`src/rtl/mips_trace_pkg.sv`:
```
// Shared types and constants for the MIPS retirement trace capture block.
// A record is one retired instruction, serialized as four 32-bit words.
package mips_trace_pkg;

   localparam int REC_WORDS = 4;
   localparam int IDX_W     = $clog2(REC_WORDS);

   typedef logic [IDX_W-1:0] idx_t;

   localparam idx_t W0 = 2'd0;
   localparam idx_t W1 = 2'd1;
   localparam idx_t W2 = 2'd2;
   localparam idx_t W3 = 2'd3;

   localparam int W2_MEM_BIT = 31;
   localparam int W2_REG_BIT = 30;
   localparam int W2_DST_HI  = 4;
   localparam int W2_DST_LO  = 0;

   // wb already holds the write-back value or the store address, chosen at capture
   typedef struct packed {
      logic [31:0] pc;
      logic [31:0] instr;
      logic        mem_write;
      logic        reg_write;
      logic [4:0]  dst;
      logic [31:0] wb;
   } trace_rec_t;

   typedef enum logic {
      ST_IDLE = 1'b0,
      ST_SEND = 1'b1
   } ser_state_t;

   function automatic logic [31:0] rec_word(input trace_rec_t r, input idx_t idx);
      logic [31:0] w;
      w = '0;
      case (idx)
         W0: w = r.pc;
         W1: w = r.instr;
         W2: begin
            w[W2_MEM_BIT]           = r.mem_write;
            w[W2_REG_BIT]           = r.reg_write;
            w[W2_DST_HI:W2_DST_LO]  = r.dst;
         end
         default: w = r.wb;
      endcase
      return w;
   endfunction

endpackage

```
`src/rtl/mips_trace_capture_if.sv`:
```
// Trace word stream: valid/ready handshake carrying 32-bit words with an
// end-of-record marker.
interface mips_trace_capture_if;

   logic        trace_valid;
   logic [31:0] trace_data;
   logic        trace_last;
   logic        trace_ready;

   modport master (
      output trace_valid,
      output trace_data,
      output trace_last,
      input  trace_ready
   );

   modport slave (
      input  trace_valid,
      input  trace_data,
      input  trace_last,
      output trace_ready
   );

endinterface

```
`src/rtl/mips_trace_fifo.sv`:
```
// Whole-record FIFO with wrap-bit pointers; the head record is read
// combinationally so the serializer can offer W0 the cycle it enters SEND.
module mips_trace_fifo
   import mips_trace_pkg::*;
#(
   parameter int DEPTH = 8
) (
   input  logic                    clk,
   input  logic                    rst_n,
   input  logic                    push,
   input  trace_rec_t              push_data,
   input  logic                    pop,
   output trace_rec_t              head,
   output logic                    full,
   output logic                    empty,
   output logic [$clog2(DEPTH):0]  level
);

   localparam int AW    = $clog2(DEPTH);
   localparam int PTR_W = AW + 1;

   trace_rec_t       mem [DEPTH];
   logic [PTR_W-1:0] wr_ptr_q, wr_ptr_d;
   logic [PTR_W-1:0] rd_ptr_q, rd_ptr_d;

   always_comb begin
      wr_ptr_d = wr_ptr_q;
      rd_ptr_d = rd_ptr_q;
      if (push) wr_ptr_d = wr_ptr_q + PTR_W'(1);
      if (pop)  rd_ptr_d = rd_ptr_q + PTR_W'(1);
   end

   always_ff @(posedge clk or negedge rst_n) begin
      if (!rst_n) begin
         wr_ptr_q <= '0;
         rd_ptr_q <= '0;
      end else begin
         wr_ptr_q <= wr_ptr_d;
         rd_ptr_q <= rd_ptr_d;
      end
   end

   always_ff @(posedge clk) begin
      if (push) mem[wr_ptr_q[AW-1:0]] <= push_data;
   end

   assign head  = mem[rd_ptr_q[AW-1:0]];
   assign level = wr_ptr_q - rd_ptr_q;
   assign empty = (wr_ptr_q == rd_ptr_q);
   // same slot, opposite lap: every entry is occupied
   assign full  = (wr_ptr_q[AW] != rd_ptr_q[AW]) &&
                  (wr_ptr_q[AW-1:0] == rd_ptr_q[AW-1:0]);

endmodule

```
`src/rtl/mips_trace_capture.sv`:
```
// Captures one record per enabled cycle into a record FIFO and serializes
// the head record as four words on a valid/ready trace stream.
module mips_trace_capture
   import mips_trace_pkg::*;
#(
   parameter int DEPTH = 8
) (
   input  logic                    clk,
   input  logic                    rst_n,
   input  logic                    en,
   input  logic [31:0]             pc_out,
   input  logic [31:0]             instr,
   input  logic                    reg_write,
   input  logic [4:0]              reg_write_dst,
   input  logic [31:0]             reg_write_data,
   input  logic                    mem_write,
   input  logic [31:0]             alu_result,
   mips_trace_capture_if.master    trace,
   output logic [$clog2(DEPTH):0]  level,
   output logic                    overflow,
   output logic [15:0]             drop_count
);

   localparam int LW = $clog2(DEPTH) + 1;

   trace_rec_t  cap_rec;
   trace_rec_t  head_rec;
   logic        fifo_full;
   logic        fifo_empty;
   logic        push;
   logic        pop;
   logic        drop;
   logic        stay;

   ser_state_t  state_q, state_d;
   idx_t        idx_q, idx_d;
   logic        overflow_q, overflow_d;
   logic [15:0] drop_count_q, drop_count_d;

   always_comb begin
      cap_rec           = '0;
      cap_rec.pc        = pc_out;
      cap_rec.instr     = instr;
      cap_rec.mem_write = mem_write;
      cap_rec.reg_write = reg_write;
      cap_rec.dst       = reg_write_dst;
      cap_rec.wb        = reg_write ? reg_write_data : alu_result;
   end

   // A full FIFO still accepts a capture if the head leaves on the same edge.
   assign pop  = (state_q == ST_SEND) && (idx_q == W3) && trace.trace_ready;
   assign push = en && (!fifo_full || pop);
   assign drop = en && fifo_full && !pop;
   assign stay = (level > LW'(1)) || push;

   mips_trace_fifo #(
      .DEPTH     (DEPTH)
   ) u_fifo (
      .clk       (clk),
      .rst_n     (rst_n),
      .push      (push),
      .push_data (cap_rec),
      .pop       (pop),
      .head      (head_rec),
      .full      (fifo_full),
      .empty     (fifo_empty),
      .level     (level)
   );

   always_comb begin
      state_d           = state_q;
      idx_d             = idx_q;
      trace.trace_valid = 1'b0;
      trace.trace_last  = 1'b0;
      trace.trace_data  = '0;
      case (state_q)
         ST_IDLE: begin
            if (!fifo_empty) state_d = ST_SEND;
         end
         ST_SEND: begin
            trace.trace_valid = 1'b1;
            trace.trace_last  = (idx_q == W3);
            trace.trace_data  = rec_word(head_rec, idx_q);
            if (trace.trace_ready) begin
               if (idx_q == W3) begin
                  idx_d   = W0;
                  state_d = stay ? ST_SEND : ST_IDLE;
               end else begin
                  idx_d = idx_q + idx_t'(1);
               end
            end
         end
         default: state_d = ST_IDLE;
      endcase
   end

   always_comb begin
      overflow_d   = overflow_q | drop;
      drop_count_d = drop_count_q;
      if (drop && (drop_count_q != 16'hFFFF)) drop_count_d = drop_count_q + 16'd1;
   end

   always_ff @(posedge clk or negedge rst_n) begin
      if (!rst_n) begin
         state_q      <= ST_IDLE;
         idx_q        <= W0;
         overflow_q   <= 1'b0;
         drop_count_q <= '0;
      end else begin
         state_q      <= state_d;
         idx_q        <= idx_d;
         overflow_q   <= overflow_d;
         drop_count_q <= drop_count_d;
      end
   end

   assign overflow   = overflow_q;
   assign drop_count = drop_count_q;

endmodule

```
`src/flat_wrapper.sv`:
```
// flat-port wrapper written by rule: the top's interface ports become plain ports
module mips_trace_capture_flat import mips_trace_pkg::*;
#(
   parameter int DEPTH = 8
)
  (clk, rst_n, en, pc_out, instr, reg_write, reg_write_dst, reg_write_data, mem_write, alu_result, level, overflow, drop_count, trace_trace_valid, trace_trace_data, trace_trace_last, trace_trace_ready);
  mips_trace_capture_if trace_i ();
  input  logic clk;
  input  logic rst_n;
  input  logic en;
  input  logic [31:0] pc_out;
  input  logic [31:0] instr;
  input  logic reg_write;
  input  logic [4:0] reg_write_dst;
  input  logic [31:0] reg_write_data;
  input  logic mem_write;
  input  logic [31:0] alu_result;
  output logic [$clog2(DEPTH):0] level;
  output logic overflow;
  output logic [15:0] drop_count;
  output wire logic [$bits(trace_i.trace_valid)-1:0] trace_trace_valid;
  output wire logic [$bits(trace_i.trace_data)-1:0] trace_trace_data;
  output wire logic [$bits(trace_i.trace_last)-1:0] trace_trace_last;
  input wire logic [$bits(trace_i.trace_ready)-1:0] trace_trace_ready;
  assign trace_trace_valid = trace_i.trace_valid;
  assign trace_trace_data = trace_i.trace_data;
  assign trace_trace_last = trace_i.trace_last;
  assign trace_i.trace_ready = trace_trace_ready;
  mips_trace_capture #(.DEPTH(DEPTH)) u_core (.clk(clk), .rst_n(rst_n), .en(en), .pc_out(pc_out), .instr(instr), .reg_write(reg_write), .reg_write_dst(reg_write_dst), .reg_write_data(reg_write_data), .mem_write(mem_write), .alu_result(alu_result), .trace(trace_i), .level(level), .overflow(overflow), .drop_count(drop_count));
endmodule
```
`config.mk`:
```
export PLATFORM = asap7
export DESIGN_NAME = mips_trace_capture_flat
export DESIGN_NICKNAME = d
export VERILOG_FILES = /design/src/rtl/mips_trace_pkg.sv /design/src/rtl/mips_trace_capture_if.sv /design/src/rtl/mips_trace_fifo.sv /design/src/rtl/mips_trace_capture.sv /design/src/flat_wrapper.sv
export SDC_FILE = /design/constraint.sdc
export NUM_CORES = 1
export LEC_CHECK = 0
export ABC_AREA = 1
export BUFFER_PORTS_ARGS = -buffer_cell BUFx2_ASAP7_75t_R
export CAP_MARGIN = 10
export CORE_MARGIN = 1.2
export CORE_UTILIZATION = 25
export CORNER = TC
export DETAILED_ROUTE_END_ITERATION = 12
export HOLD_SLACK_MARGIN = 8.0
export REMOVE_ABC_BUFFERS = 1
export SKIP_CTS_REPAIR_TIMING = 1
export SYNTH_ARGS = -nofsm -noshare
export SYNTH_HDL_FRONTEND = slang
export SYNTH_SLANG_ARGS = --single-unit
export TNS_END_PERCENT = 30
```
`constraint.sdc`:
```
# times in ps, capacitances in fF
create_clock -name clk -period 450 [get_ports clk]
set_input_delay 22.5 -clock clk [delete_from_list [all_inputs] [get_ports clk]]
set_output_delay 22.5 -clock clk [all_outputs]
set_load 10 [all_outputs]
```
==> results of run 1 <==
-- state kept, by name, indices dropped and copies added (netlist names) --
register / count
u_core.u_fifo.mem: 824
u_core.drop_count: 16
u_core.u_fifo.rd_ptr_q: 4
u_core.u_fifo.wr_ptr_q: 4
u_core.idx_q: 2
u_core.overflow: 1
u_core.state_q: 1
-- cell usage in the layout (no fill, tap or decap), types with 3 or more instances in the layout --
master,instances
AO21x1,957
NAND2x1,883
DFFHQNx1,824
BUFx2,588
OR3x1,539
INVx1,400
NOR2x1,374
OAI21x1,365
AOI21x1,271
NAND3x1,208
OA21x2,134
BUFx6f,92
BUFx3,87
BUFx24,54
AOI211x1,46
AND2x2,37
BUFx10,33
DFFASRHQNx1,28
TIEHIx1,28
XOR2x2,22
BUFx12f,19
BUFx4f,16
BUFx16f,11
NAND2x2,9
INVx4,8
AND2x4,7
XNOR2x2,7
INVx2,5
AND3x1,5
BUFx4,5
INVx3,4
NOR2x2,3
INVx8,3
-- cells in the mapped netlist --
| master | count | area (sq um) |
|---|---|---|
| NOR2x1 | 377 | 33.0 |
| BUFx5 | 2 | 0.233 |
| AND2x2 | 44 | 3.85 |
| NOR3x1 | 1 | 0.160 |
| AND3x1 | 5 | 0.437 |
| XOR2x2 | 22 | 3.53 |
| NAND2x1 | 888 | 77.7 |
| FAx1 | 2 | 0.408 |
| AOI211x1 | 46 | 8.05 |
| OA21x2 | 134 | 13.7 |
| BUFx3 | 65 | 5.69 |
| OR2x2 | 1 | 0.0875 |
| NOR3x2 | 1 | 0.292 |
| INVx1 | 412 | 18.0 |
| BUFx4f | 8 | 0.933 |
| XNOR2x2 | 7 | 1.12 |
| OAI21x1 | 365 | 42.6 |
| AO21x1 | 957 | 83.7 |
| TIEHIx1 | 1 | 0.0437 |
| AND4x1 | 1 | 0.102 |
| NAND3x1 | 208 | 33.4 |
| AOI21x1 | 271 | 31.6 |
| BUFx6f | 2 | 0.292 |
| INVx2 | 2 | 0.117 |
| BUFx2 | 421 | 30.7 |
| DFFASRHQNx1 | 28 | 10.6 |
| OR4x1 | 1 | 0.102 |
| BUFx4 | 7 | 0.714 |
| NAND2x2 | 4 | 0.583 |
| NAND3x2 | 1 | 0.292 |
| DFFHQNx1 | 824 | 240 |
| OR3x1 | 539 | 47.2 |
-- routing by layer --
metal  track usage  wire (microns)  vias up  part of all wire
M2           0.175            7890    29800              0.40
M6               0               0        0                 0
M4          0.0229            2030      249              0.10
M5          0.0107             314        0             0.016
M3           0.146            9500     3148              0.48
M7               0               0        -                 0
M1               -               -    19400                 -
-- through the flow --
| step | utilization | hold slack (ps) | instance area [sq um] |
|---|---|---|---|
| finish | 0.285 | 7.76 | 779 |
| global route | 0.285 | 6.72 | 779 |
| CTS | 0.269 | -61.1 | 736 |
| detailed placement | 0.258 | 51.0 | 706 |
| global placement | 0.258 | 49.7 | 706 |
| floorplan | - | 1.34 | 652 |
-- power by group through the flow --
stage | combinational, mW | clock [mW] | sequential (mW)
global route | 9.22 | 2.33 | 5.02
finish | 8.85 | 2.25 | 4.96
global placement | 8.15 | 0 | 5.03
CTS | 8.23 | 2.26 | 4.96
floorplan | 5.56 | 0 | 5.11
detailed placement | 8.19 | 0 | 5.05
-- layout make-up --
type,count,area share
tie,28,0.00157
clock inverter,14,0.00339
inverter,414,0.0242
tap,581,0.0218
timing repair inverter,2,0.000187
sequential,852,0.322
clock buffer,79,0.0349
timing repair buffer,828,0.101
multi-input combinational,3875,0.491
-- tightest hold or removal path, stage by stage --
cell and delay, ps:
BUFx2 15, NAND2x1 8, OA21x2 23, INVx1 19, AO21x1 25
-- kinds of logic (layout without fill, tap and decap cells) --
group	after synthesis	count (layout)	synth area share
AOI/OAI and AO/OA	1773	1773	0.261
other	1	28	0.0000634
adders and majority gates	2	2	0.000592
xor gates and xnor gates	29	29	0.00675
buffers and inverters	919	1337	0.0822
and+or+nand+nor	2071	2071	0.286
DFF	852	852	0.364
-- worst paths after layout --
check / endpoint / cells past startpoint / slack (ps) / start
setup / recovery: u_core.u_fifo.mem[0][48] / 5 / -50 / u_core.u_fifo.wr_ptr_q[2]
hold / removal: u_core.u_fifo.mem[7][23] / 5 / 8 / reg_write_data[23]
setup reg to reg: u_core.u_fifo.mem[0][48] / 5 / -50 / u_core.u_fifo.wr_ptr_q[2]
hold reg to reg: u_core.overflow / 1 / 56 / u_core.overflow
max in group asynchronous: u_core.u_fifo.rd_ptr_q[2] / 6 / 374 / rst_n
min in group asynchronous: u_core.drop_count[10] / 6 / 26 / rst_n
==> summary.md, run 1 <==
| Metric | Value |
|---|---|
| Maximum Capacitance Violations | 0 |
| Final Hold Viols | 0 |
| Critical Path Start Type | flip-flop |
| Drt via density | 7.89 |
| Period utilization | 1.11 |
| Overflow after GRT | 0 |
| Number of nets with antenna violations after routing | 0 |
| Sequential power share | 0.309 |
| Distinct cells, synth | 32 |
| CP arrival | 578 ps |
| FF/Latch Area | 251 sq um |
| Port buffer count | 193 |
| Clock network power share | 0.140 |
| Clk pin slew, worst setup/hold paths | 18 ps |
| Slew @ Worst Pin | 490 ps |
| Clk buf depth | 3 |
| Total GRT Usage | 0.0728 |
| Crit path cell chain | BUFx6f, AND2x2, BUFx24, AO21x1, NAND2x1 |
| Synthesized area | 689 sq um |
| F_max | 2000 MHz |
| CTS buffer count | 50 |
| CP max-delay cell | DFFASRHQNx1 |
| Crit path kind | flip-flop to flip-flop |
| First-pass GRT wire length | 27600 microns |
| Sequential share of the synthesized area | 0.364 |
| Post-layout total power | 16.1 mW |
| Mapped Cells | 5647 |
| Slew Limit Fails | 171 |
| Die Wd | 54.9 microns |
| FILL cells | 12000 |
| Post-route minimum period | 500 ps |
| Share of layout cells above drive strength 1 | 0.190 |
| Final setup TNS | -4097 ps |
| RSZ-0062 raised after global routing | yes |
| Ant. Diodes | 0 |
| Internal Power | 9.15 mW |
| Setup violations, final | 174 |
| H-Tree Depth | 2 |
| Worst-Skew Late Latency | 96 ps |
| Multi-input gate area | 383 sq um |
| Post-DR wirelength/cell | 2.96 microns |
| Pre-CTS setup slack | 31.8 ps |
| Die area | 0.00302 sq mm |
| Clock root buffer | BUFx16f |
| Placed cells | 6116 |
| Avg Synthesized Cell Area | 0.122 sq um |
| Placer Congestion | 0.539 |
| CTS tree | built |
| Core area | 0.00273 sq mm |
| Comb power frac | 0.551 |
| Synth warn | 1 |
| NetSw | 6.90 mW |
| Leak | 622 nW |
| Die Height | 54.9 microns |
| Synth Register Bits | 852 |
| Slew margin rel. | -0.532 |
| Layout area overhead | 13.0% |
| Critical Path RT | 528 ps |
| DRT iter0 DRCs | 872 |
| Worst path top cell family by delay | buffers and inverters |
| Outcome | finished, violations left |
| DP HPWL | 11400 microns |
| Initial Utilization | 0.252 |
| Violated checks | slew limit, setup timing |
| Non-Filler Instances | 6673 |
| Vias in the first global route | 45300 |
| Site row count | 193 |
| DR DRC count | 0 |
| Sink Count | 852 |
| Via count | 52600 |
| Routed WL | 19700 microns |
| Buf/Inv on CP | 2 |
| Fin nets | 6192 |
| Largest net degree at the start of global routing | 207 |
| DR pass1 iterations | 4 |
| Worst setup margin | -50.2 ps |
| Largest stage delay, worst path | 81 ps |
| Maximum vdd drop | 0.0130 V |
| Pwr dens | 20600 mW/mm^2 |
| Worst Path Max Fanout | 206 |
| Crit path capture type | flip-flop |
| # IOs | 194 |
| Setup Skew | 10.7 ps |
| Type of the tightest min-delay check | primary input to flip-flop |
| Net Sw Frac | 0.430 |
Power figures use the tool's default switching activity.
==> inputs of run 2 (changes only) <==
--- a/config.mk
+++ b/config.mk
@@ -9,10 +9,11 @@
 export BUFFER_PORTS_ARGS = -buffer_cell BUFx2_ASAP7_75t_R
 export CAP_MARGIN = 10
 export CORE_MARGIN = 1.2
-export CORE_UTILIZATION = 25
+export CORE_UTILIZATION = 49
 export CORNER = TC
 export DETAILED_ROUTE_END_ITERATION = 12
 export HOLD_SLACK_MARGIN = 8.0
+export PLACE_DENSITY = 0.7
 export REMOVE_ABC_BUFFERS = 1
 export SKIP_CTS_REPAIR_TIMING = 1
 export SYNTH_ARGS = -nofsm -noshare
==> constraint.sdc (replaced) <==
# times in ps, capacitances in fF
create_clock -name clk -period 440 [get_ports clk]
set_input_delay 22 -clock clk [delete_from_list [all_inputs] [get_ports clk]]
set_output_delay 22 -clock clk [all_outputs]
set_load 10 [all_outputs]
==> summary.md, run 2 (synthesis gave the netlist of run 1 again) <==
| Metric | Value |
|---|---|
| Outcome | finished, violations left |
| Violated checks | slew limit, setup timing |
| FF/Latch Area | 251 sq um |
| Critical R2R Capture | u_core.u_fifo.mem[1][26] |
| Port buffer count | 193 |
| Setup violations, final | 174 |
| # IOs | 194 |
| Type of the tightest min-delay check | primary input to flip-flop |
| Slew Limit Fails | 150 |
| Vias in the first global route | 44400 |
| Net Sw Frac | 0.436 |
| Post-DR wirelength/cell | 2.70 microns |
| Final Hold Viols | 0 |
| Worst Path Max Fanout | 164 |
| Period utilization | 1.42 |
| Worst-Skew Late Latency | 108 ps |
| Die Height | 39.9 microns |
| HP Start | instr[3] |
| F_max | 1600 MHz |
| First-pass GRT wire length | 25400 microns |
| Clk buf depth | 3 |
| Flop2flop setup slack | -185 ps |
| Total GRT Usage | 0.124 |
| FILL cells | 7073 |
| Sink Count | 852 |
| Initial Utilization | 0.494 |
| Layout area overhead | 12.1% |
| Clk pin slew, worst setup/hold paths | 20 ps |
| CTS tree | built |
| Share of layout cells above drive strength 1 | 0.208 |
| Pwr dens | 20500 mW/mm^2 |
| Number of nets with antenna violations after routing | 0 |
| H-Tree Depth | 2 |
| Hold worst-path end | u_core.u_fifo.mem[2][42] |
| Slew margin rel. | -1.68 |
| Hold depth | 7 |
| Clock network power share | 0.116 |
| Worst Reg-to-Reg Cells | 6 |
| Sequential power share | 0.320 |
| DP HPWL | 9700 microns |
| Final design utilization | 0.554 |
| Final setup TNS | -19088 ps |
| Leak | 618 nW |
| Critical Path RT | 530 ps |
| CP arrival | 715 ps |
| Multi-input gate area | 383 sq um |
| Commonest cells after routing, fill and taps aside | 957 x AO21x1, 886 x NAND2x1, 824 x DFFHQNx1 |
| Slew @ Worst Pin | 858 ps |
| RSZ-0062 raised after global routing | yes |
| Worst setup margin | -185 ps |
| DRT iter0 DRCs | 981 |
| Cell area after layout | 773 sq um |
| CTS buffer count | 48 |
| Placed cell areas | 698 sq um |
| Max FFs per register | 824 |
| Drt via density | 7.97 |
| DR DRC count | 0 |
| Crit path kind | flip-flop to flip-flop |
| Internal Power | 8.93 mW |
| Die area | 0.00159 sq mm |
| Maximum vdd drop | 0.0106 V |
| Via count | 52400 |
| Crit path capture type | flip-flop |
| NetSw | 6.91 mW |
| Comb power frac | 0.564 |
| Critical Path Start Type | flip-flop |
| Routed WL | 17700 microns |
| DR pass1 iterations | 4 |
| Placer Congestion | 0.558 |
| Post-route minimum period | 625 ps |
| Most common cell after layout, fill and taps aside | AO21x1 |
| Site row count | 138 |
| Fin nets | 6329 |
| Overflow after GRT | 0 |
| Clock root buffer | BUFx8 |
| Largest net degree at the start of global routing | 165 |
| Ant. Diodes | 0 |
| Core area | 0.00139 sq mm |
| Post-layout total power | 15.8 mW |
| Maximum Capacitance Violations | 0 |
| Die Wd | 39.9 microns |
| Worst r2r src | u_core.u_fifo.wr_ptr_q[2] |
| Setup Skew | 11.6 ps |
## run 2: power groups by stage
stage | Clock [mW] | Sequential, mW | Combinational, mW
floorplan | 0 | 5.22 | 5.64
global route | 1.91 | 5.12 | 9.28
CTS | 1.84 | 5.07 | 8.29
global placement | 0 | 5.14 | 8.21
detailed placement | 0 | 5.15 | 8.25
finish | 1.84 | 5.06 | 8.93
## run 2: critical path: stages, from the launching register on
cell         delay (ps)
DFFASRHQNx1          78
BUFx6f               46
AND2x2               43
BUFx10               34
AO21x1              103
NAND2x1              17
BUFx2                19
## run 2: how the worst max path moves through the flow
stage                                         start                         to  cells after the start
after detailed placement  u_core.u_fifo.rd_ptr_q[0]       trace_trace_data[23]                      9
after global placement    u_core.u_fifo.rd_ptr_q[0]       trace_trace_data[29]                     10
after floorplan           u_core.u_fifo.wr_ptr_q[2]  u_core.u_fifo.wr_ptr_q[3]                      5
after global routing      u_core.u_fifo.rd_ptr_q[1]       trace_trace_data[24]                     11
after CTS                 u_core.u_fifo.rd_ptr_q[0]       trace_trace_data[23]                      9
final                     u_core.u_fifo.wr_ptr_q[2]   u_core.u_fifo.mem[1][26]                      6
## run 2: area by class of cell
cell class	instances	share of cell area
multi-input cells	3875	0.495
flip-flops and latches	852	0.325
repair buffers	967	0.113
clock buffers	75	0.0261
inverters	414	0.0244
well taps	346	0.0131
clock inverters	12	0.00207
tie cells	28	0.00158
repair inverters	2	0.000170
## run 2: per-layer routing
layer  wire length (microns)  global-route usage  part of all wire  vias up
M7                         4            0.000276           0.00023        -
M6                         0                   0                 0        2
M5                       326              0.0169             0.018        4
M4                      2100              0.0234              0.12      255
M3                      8740               0.252              0.49     3493
M2                      6560               0.306              0.37    28900
M1                         -                   -                 -    19700
## run 2: per-stage QoR
| step | worst slack (ps) | cells | hold WS [ps] |
|---|---|---|---|
| final | -185 | 6571 | 11.9 |
| after detailed placement | 34.8 | 5863 | 49.3 |
| after global placement | 35.6 | 5863 | 49.8 |
| after CTS | -88.3 | 5950 | -71.2 |
| after floorplan | -4151 | 5169 | 0.837 |
| after global routing | -47.9 | 6571 | 8.42 |
